**src/rtl/in_bsg_ctrl.sv**
```systemverilog
// Input bitstream generator sequencer for the folded FC layer.
// Latches one activation vector, then runs FOLD clear+stream passes of 2^INWD bits.
module in_bsg_ctrl #(
  parameter int DIM_IN = 16,
  parameter int INWD   = 8,
  parameter int FOLD   = 2,
  parameter int FW     = (FOLD > 1) ? $clog2(FOLD) : 1
) (
  input  logic                   clk,
  input  logic                   rst,
  input  logic                   in_valid,
  output logic                   in_ready,
  input  logic [DIM_IN*INWD-1:0] in_data,
  input  logic                   stall,
  input  logic                   abort,
  output logic [DIM_IN*INWD-1:0] bsg_in,
  output logic                   bsg_enable,
  output logic                   rng_clr,
  output logic [FW-1:0]          fold_idx,
  output logic [INWD-1:0]        cyc_cnt,
  output logic                   last_cycle,
  output logic                   pass_done,
  output logic                   all_done
);

  typedef enum logic [1:0] {
    IDLE,
    CLR,
    RUN,
    DONE
  } state_t;

  localparam logic [INWD-1:0] CYC_LAST  = '1;
  localparam logic [FW-1:0]   FOLD_LAST = FW'(FOLD - 1);

  state_t state;

  assign in_ready   = (state == IDLE);
  assign rng_clr    = (state == CLR);
  assign bsg_enable = (state == RUN) && !stall;
  assign last_cycle = bsg_enable && (cyc_cnt == CYC_LAST);

  always_ff @(posedge clk or posedge rst) begin
    if (rst) begin
      state     <= IDLE;
      bsg_in    <= '0;
      cyc_cnt   <= '0;
      fold_idx  <= '0;
      pass_done <= 1'b0;
      all_done  <= 1'b0;
    end else begin
      pass_done <= 1'b0;
      all_done  <= 1'b0;
      unique case (state)
        IDLE: begin
          if (in_valid) begin
            bsg_in   <= in_data;
            fold_idx <= '0;
            cyc_cnt  <= '0;
            state    <= CLR;
          end
        end
        CLR: begin
          if (abort) begin
            fold_idx <= '0;
            cyc_cnt  <= '0;
            state    <= IDLE;
          end else begin
            state <= RUN;
          end
        end
        RUN: begin
          // abort wins over both stall and pass completion
          if (abort) begin
            fold_idx <= '0;
            cyc_cnt  <= '0;
            state    <= IDLE;
          end else if (bsg_enable) begin
            cyc_cnt <= cyc_cnt + 1'b1;
            if (cyc_cnt == CYC_LAST) begin
              pass_done <= 1'b1;
              if (fold_idx == FOLD_LAST) begin
                all_done <= 1'b1;
                state    <= DONE;
              end else begin
                fold_idx <= fold_idx + 1'b1;
                state    <= CLR;
              end
            end
          end
        end
        DONE: begin
          if (abort) begin
            fold_idx <= '0;
            cyc_cnt  <= '0;
          end
          state <= IDLE;
        end
      endcase
    end
  end

endmodule

```
**config.mk**
```make
export PLATFORM = ihp-sg13g2
export DESIGN_NAME = in_bsg_ctrl
export DESIGN_NICKNAME = d
export VERILOG_FILES = /design/src/rtl/in_bsg_ctrl.sv
export SDC_FILE = /design/constraint.sdc
export NUM_CORES = 1
export LEC_CHECK = 0
export BUFFER_PORTS_ARGS = -buffer_cell sg13g2_buf_2
export CORE_ASPECT_RATIO = 0.9
export CORE_MARGIN = 22
export CORE_UTILIZATION = 41
export DETAILED_ROUTE_END_ITERATION = 6
export GPL_ROUTABILITY_DRIVEN = 0
export HOLD_SLACK_MARGIN = 0.12
export PLACE_DENSITY = 0.75
export RECOVER_POWER = 100
export SLEW_MARGIN = 20
export SYNTH_ARGS = -nofsm -noshare
export SYNTH_HDL_FRONTEND = slang
export SYNTH_SLANG_ARGS = --single-unit
export TNS_END_PERCENT = 100
```
**constraint.sdc**
```tcl
create_clock -name clk -period 2.84 [get_ports clk]
set_clock_uncertainty 0.2 [all_clocks]
set_input_delay 0.284 -clock clk [delete_from_list [all_inputs] [get_ports clk]]
set_output_delay 0.284 -clock clk [all_outputs]
set_load 0.005 [all_outputs]
```
==> flow_metrics.py, run 1 <==
metrics = {
    "floorplanning": {
        "die_area_um2": 40100,
        "die_x_um": 209,
        "pin_count": 276,
        "die_y_um": 192,
        "initial_core_util": 0.413,
        "number_of_tap_cells_added_at_floorplan": 0,
        "rows": 39,
        "fp.coreArea_um2": 24200,
    },
    "flow_run": {
        "drv.max_cap_violation_count": 0,
    },
    "pwr": {
        "vdd_drop_max_mv": 3.63,
        "power.leakage_nw": 665,
        "power.total_mw": 6.76,
        "power_density_nw_per_um2": 412,
    },
    "final_layout": {
        "finalNetCount": 985,
        "antenna_cells_inserted": 0,
        "fin_util": 0.677,
        "post_route_cells_drive_above_1_share": 0.211,
        "area_delta_synth_final_pct": 63.9,
    },
    "detailed_routing": {
        "final_routed_drc_violation_total": 0,
        "postRouteAntennaNets": 0,
        "via_per_inst": 5.68,
        "detail_route.wirelength_mm": 30.6,
        "dr.first_iter.drc_count": 319,
        "drt_pass1_iterations": 5,
        "post_drt_wl_per_cell_um": 35.4,
        "dr_total_vias": 4900,
    },
    "cts": {
        "ctsLongestPathBuffers": 3,
        "ctsRootBufferMaster": "buf_8",
        "worst_skew_pair.late_latency_ns": 0.37,
        "cts_htree_levels": 5,
        "tritoncts": "built",
        "cts_buffers": 49,
        "clkSinkCount": 141,
        "cts_resized": 0,
        "clock_slew_at_reported_path_ffs_ns": 0.03,
    },
    "global_routing": {
        "via_count_of_the_first_global_routing_pass": 5281,
        "antenna_found_initial": 0,
        "globalRoute.totalOverflow": 0,
        "grt_start_max_net_pins": 17,
        "grt_first_pass_wirelength_mm": 43.7,
        "grt_usage": 0.100,
    },
    "setup_path": {
        "critical_path.slowest_cell": "dlygate4sd3_1",
        "cp_cell_sequence": "nor2_1, nand2_1, buf_1, buf_1, buf_1, mux2_1, dlygate4sd3_1",
        "critPathArrivalTime_ns": 2.02,
        "critPathBufInv": 4,
        "peak_per_stage_delay_on_the_critical_path_ns": 0.38,
        "critical_path_sink_type": "flip-flop",
        "crit_path_frequent_cell": "buf_1",
        "worstPathRequired_ns": 2.89,
        "timing.critical_path.fanout_max": 8,
        "critical-path-top-delay-family": "buffers and inverters",
        "setup.worst_path.class": "flip-flop to flip-flop",
        "critical_path.startpoint_type": "flip-flop",
    },
    "yosys": {
        "synth_top_cells_by_area": "dfrbpq_1 69%, mux2_1 23%, buf_4 1.6%",
        "ys_warn_count": 1,
        "netlist_instances": 344,
        "synthDominantAreaCellType": "dfrbpq_1",
        "synth_top_cell_area_share": 0.691,
        "synth_nets": 477,
        "postSynthRegisterBits": 141,
        "synth_area_per_cell_um2": 29.1,
        "ys_seq_area_frac": 0.691,
        "syn-cell-area_um2": 10000,
        "netlist-cell-type-count": 24,
    },
    "placed_design": {
        "port_buffers": 275,
        "post_dp_hpwl_mm": 20.0,
    },
    "timing": {
        "finalCriticalPeriod_ns": 1.97,
        "drv_fanout": 1,
        "clock.fmax_mhz": 507,
        "final.setup.tns_ns": 0,
        "post-route-period-util": 0.694,
        "timing.final.setup_violations": 0,
        "slew_of_the_pin_with_the_lowest_slew_margin_ns": 0.432,
        "grt_setup_unrepaired": "false",
        "max_slew_margin": 0.828,
        "timing_hold_violations_final": 0,
        "report.final.slew_viol_count": 0,
    },
    "status": {
        "violations_in_the_final_reports": "fanout limit",
        "outcome": "complete, but fails checks",
    },
    "worst_hold_path": {
        "worstHoldPathType": "flip-flop to flip-flop",
    },
}
## final timing paths
path | from | end | slack (ns) | depth (start not counted)
hold reg to reg | bsg_in[47] | bsg_in[47] | 0.11 | 1
min in group asynchronous | rst | bsg_in[92] | 0.52 | 4
setup / recovery | state[0] | bsg_in[26] | 0.87 | 7
setup reg to reg | state[0] | bsg_in[26] | 0.87 | 7
hold / removal | bsg_in[47] | bsg_in[47] | 0.11 | 1
max in group asynchronous | rst | bsg_in[32] | 1.29 | 6
## logic make-up after synthesis
logic type | share of synthesized area
flops | 0.691
mux | 0.232
simple gates | 0.0347
compound gates | 0.0207
buf+inv | 0.0216
## synth_stat cells (all sizes together)
library cell / n
a21o: 8
a21oi: 2
a221oi: 1
and2: 2
and3: 1
buf: 15
dfrbpq: 141
inv: 4
mux2: 128
nand2: 10
nand2b: 2
nand3: 4
nand4: 2
nor2: 3
nor3: 9
o21ai: 8
or2: 2
or3: 2
## metal layers
metal	track usage	wire [µm]	vias to the layer above
Metal5	0	1	-
Metal4	0.00445	780	2
Metal3	0.144	12500	117
Metal2	0.265	17300	2401
Metal1	-	-	2380
## report_power, final
part           switching (mW)  internal, mW
combinational           0.378         0.599
sequential              0.162          3.21
clock                   0.722          1.68
## worst reg2reg max path: stages, from the launching register on
cell	delay [ns]
dfrbpq_1	0.21
nor2_1	0.09
nand2_1	0.26
buf_1	0.17
buf_1	0.15
buf_1	0.21
mux2_1	0.18
dlygate4sd3_1	0.38
## what timing repair did
item / in CTS / in global routing
setup buffers: 0 / 0
hold buffers: 144 / 5
hold endpoints to repair: 152 / 25
## final cells by class
| cell class | count | area [µm²] |
|---|---|---|
| timing repair buffer | 472 | 5020 |
| fill | 1050 | 7820 |
| multi-input combinational | 184 | 2860 |
| inverter | 4 | 21.8 |
| clock inverter | 13 | 70.8 |
| clock buffer | 49 | 1500 |
| sequential | 141 | 6910 |
## layout by cell type (no fill, tap or decap), drive strengths merged
| cell | count |
|---|---|
| buf | 372 |
| nand3 | 4 |
| or3 | 2 |
| or2 | 2 |
| nand2 | 10 |
| dlygate4sd3 | 149 |
| dfrbpq | 141 |
| a221oi | 1 |
| and2 | 2 |
| nand2b | 2 |
| a21oi | 2 |
| mux2 | 128 |
| inv | 17 |
| nand4 | 2 |
| nor3 | 9 |
| nor2 | 3 |
| o21ai | 8 |
| a21o | 8 |
| and3 | 1 |
## registers in the layout (all words and copies together), names as in the netlist
signal and flops:
fold_idx 1, state 2, cyc_cnt 8, all_done 1, bsg_in 128, pass_done 1
## through the flow
| stage | area [µm²] | setup slack [ns] | instances | hold WS (ns) |
|---|---|---|---|---|
| floorplan | 10000 | 0.919 | 344 | 0.0842 |
| finish | 16400 | 0.869 | 863 | 0.112 |
| global placement | 12700 | 1.24 | 652 | 0.0994 |
| global route | 16400 | 0.679 | 863 | 0.122 |
| detailed placement | 12700 | 1.17 | 652 | 0.108 |
| CTS | 16600 | 0.921 | 858 | -0.0797 |
No activity file was read; power rests on OpenSTA's default activity.
==> run 2, diff against run 1 <==
--- a/config.mk
+++ b/config.mk
@@ -5,6 +5,7 @@
 export SDC_FILE = /design/constraint.sdc
 export NUM_CORES = 1
 export LEC_CHECK = 0
+export ABC_AREA = 1
 export BUFFER_PORTS_ARGS = -buffer_cell sg13g2_buf_2
 export CORE_ASPECT_RATIO = 0.9
 export CORE_MARGIN = 22
@@ -12,7 +13,7 @@
 export DETAILED_ROUTE_END_ITERATION = 6
 export GPL_ROUTABILITY_DRIVEN = 0
 export HOLD_SLACK_MARGIN = 0.12
-export PLACE_DENSITY = 0.75
+export PLACE_DENSITY = 0.72
 export RECOVER_POWER = 100
 export SLEW_MARGIN = 20
 export SYNTH_ARGS = -nofsm -noshare
==> constraint.sdc (replaced) <==
create_clock -name clk -period 1.85 [get_ports clk]
set_clock_uncertainty 0.2 [all_clocks]
set_input_delay 0.185 -clock clk [delete_from_list [all_inputs] [get_ports clk]]
set_output_delay 0.185 -clock clk [all_outputs]
set_load 0.005 [all_outputs]
==> flow_metrics.py, run 2 <==
metrics = {
    "floorplanning": {
        "die_area_um2": 39800,
        "die_x_um": 208,
        "rows": 38,
        "initial_core_util": 0.422,
        "pin_count": 276,
        "fp.coreArea_um2": 23500,
        "die_y_um": 191,
        "number_of_tap_cells_added_at_floorplan": 0,
    },
    "timing": {
        "post-route-period-util": 0.945,
        "drv_fanout": 1,
        "slew_of_the_pin_with_the_lowest_slew_margin_ns": 0.403,
        "worst_slack_ns": 0.101,
        "max_slew_margin": 0.839,
        "clock.fmax_mhz": 572,
        "report.final.slew_viol_count": 0,
        "timing_hold_violations_final": 0,
        "finalCriticalPeriod_ns": 1.75,
        "timing.final.setup_violations": 0,
    },
    "cts": {
        "clock_slew_at_reported_path_ffs_ns": 0.02,
        "ctsLongestPathBuffers": 3,
        "clkSinkCount": 141,
        "cts_buffers": 49,
        "ctsRootBufferMaster": "buf_8",
        "tritoncts": "built",
        "worst_skew_pair.late_latency_ns": 0.37,
        "cts_htree_levels": 5,
    },
    "detailed_routing": {
        "via_per_inst": 5.51,
        "dr.first_iter.drc_count": 274,
        "final_routed_drc_violation_total": 0,
        "dr_total_vias": 4827,
        "postRouteAntennaNets": 0,
        "drt_pass1_iterations": 4,
        "post_drt_wl_per_cell_um": 34.6,
        "detail_route.wirelength_mm": 30.3,
    },
    "yosys": {
        "synth_nets": 482,
        "netlist-cell-type-count": 17,
        "synthDominantAreaCellType": "dfrbpq_1",
        "synth_top_cells_by_area": "dfrbpq_1 70%, mux2_1 23%, buf_2 1.1%",
        "synth_area_per_cell_um2": 28.4,
        "netlist_instances": 349,
        "synth_common_cells": "141 x dfrbpq_1, 128 x mux2_1, 14 x nand2_1, 13 x inv_1, 12 x buf_2",
        "synth-main-ff-cell": "dfrbpq_1",
        "yosys.cell_count.top_type": "dfrbpq_1",
        "syn-cell-area_um2": 9910,
        "synth_top_cell_area_share": 0.697,
        "ys_seq_area_frac": 0.697,
        "ys_warn_count": 1,
        "postSynthRegisterBits": 141,
    },
    "global_routing": {
        "globalRoute.totalOverflow": 0,
        "grt_first_pass_wirelength_mm": 43.0,
        "grt_start_max_net_pins": 17,
        "antenna_found_initial": 0,
        "via_count_of_the_first_global_routing_pass": 5088,
        "grt_usage": 0.100,
    },
    "flow_run": {
        "drv.max_cap_violation_count": 0,
    },
    "setup_path": {
        "crit-reg2reg-capture": "all_done",
        "worst_r2r_startpoint": "cyc_cnt[0]",
        "timing.reg2reg.setup_slack_ns": 0.10,
        "setup.worst_path.class": "flip-flop to flip-flop",
        "timing.critical_path.fanout_max": 7,
        "worstPathRequired_ns": 1.90,
        "critical_path.startpoint_type": "flip-flop",
        "reg2regPathDepth": 7,
        "critical_path_sink_type": "flip-flop",
        "critPathArrivalTime_ns": 1.80,
    },
    "pwr": {
        "power.total_mw": 13.4,
        "power.leakage_nw": 623,
        "vdd_drop_max_mv": 11.4,
        "power_density_nw_per_um2": 816,
    },
    "status": {
        "violations_in_the_final_reports": "fanout limit",
        "outcome": "complete, but fails checks",
    },
    "final_layout": {
        "antenna_cells_inserted": 0,
        "final_common_cell": "buf_1",
        "largest_register_by_flop_count": "bsg_in",
        "most-common-layout-cells": "190 x buf_1, 150 x dlygate4sd3_1, 141 x dfrbpq_1",
        "layout.cell_area.non_filler_um2": 16500,
        "area_delta_synth_final_pct": 66.0,
        "finalNetCount": 998,
        "largestRegisters": "bsg_in (128), cyc_cnt (8), state (2)",
        "post_route_cells_drive_above_1_share": 0.219,
        "finish.cell_count_without_fillers": 876,
        "largest_reg_flops": 128,
    },
    "worst_hold_path": {
        "worstHoldEndpoint": "cyc_cnt[7]",
        "hold_path_depth": 2,
        "worstHoldPathType": "flip-flop to flip-flop",
        "min-delay-start": "cyc_cnt[7]",
    },
    "placed_design": {
        "dp_worst_setup_slack_ns": 0.382,
        "place.detailed.instances": 661,
        "postPlaceCellArea_um2": 12700,
        "port_buffers": 275,
        "post_dp_hpwl_mm": 20.3,
    },
}
==> run 2: cells by family (layout without fill, tap and decap cells) <==
kind of cell    count (synthesis)  in the layout  synth area share
flops                         141            141             0.697
simple gates                   38             38            0.0339
buf+inv                        28            555            0.0218
mux                           128            128             0.234
compound gates                 14             14            0.0130
==> run 2: final cells by class <==
class                           instances  area (µm²)
Clock buffer                           49        1500
Sequential cell                       141        6910
Clock inverter                         13        70.8
Multi-Input combinational cell        180        2780
Inverter                               14        76.2
Timing Repair Buffer                  479        5110
Fill cell                             981        7060
==> run 2: repair_timing <==
item                       4_1_cts  5_1_grt
hold buffers                   145        5
hold endpoints to repair       159       33
setup buffers                    0        3
setup endpoints to repair        0       10
resized for setup                0        1
==> run 2: worst max path at each step <==
stage / slack [ns] / to / depth (start not counted) / start
2_1_floorplan: 0.03 / all_done / 1 / rst
3_3_place_gp: 0.47 / bsg_in[66] / 5 / state[0]
3_5_place_dp: 0.38 / bsg_in[65] / 5 / state[0]
4_1_cts: 0.04 / bsg_in[22] / 6 / state[0]
5_1_grt: -0.01 / all_done / 7 / cyc_cnt[0]
6_report: 0.10 / all_done / 7 / cyc_cnt[0]
==> run 2: critical path, stage by stage, from the launching register on <==
cell           delay [ns]
dfrbpq_1             0.24
nand3_1              0.17
nor3_2               0.16
nand4_1              0.22
buf_1                0.12
nor3_2               0.06
dlygate4sd3_1        0.38
and2_1               0.08
==> run 2: metal layers <==
layer	part of all wire	global-route usage	vias up	routed length, µm
Metal5	0	0	-	0
Metal4	0.026	0.00369	0	789
Metal3	0.40	0.139	109	12000
Metal2	0.58	0.273	2332	17500
Metal1	-	-	2386	-
==> run 2: power by group <==
group | total (mW) | internal [mW] | switching, mW
clock network | 3.70 | 2.58 | 1.12
registers | 6.62 | 6.08 | 0.541
logic | 3.11 | 1.85 | 1.26
==> run 2: through the flow <==
stage | utilization | setup TNS, ns | hold WS [ns]
after CTS | 0.707 | 0 | -0.181
final | 0.700 | 0 | 0.0978
after floorplan | - | 0 | 0.0454
after global routing | 0.700 | -0.0226 | 0.122
after detailed placement | 0.539 | 0 | 0.0956
after global placement | 0.539 | 0 | 0.0883
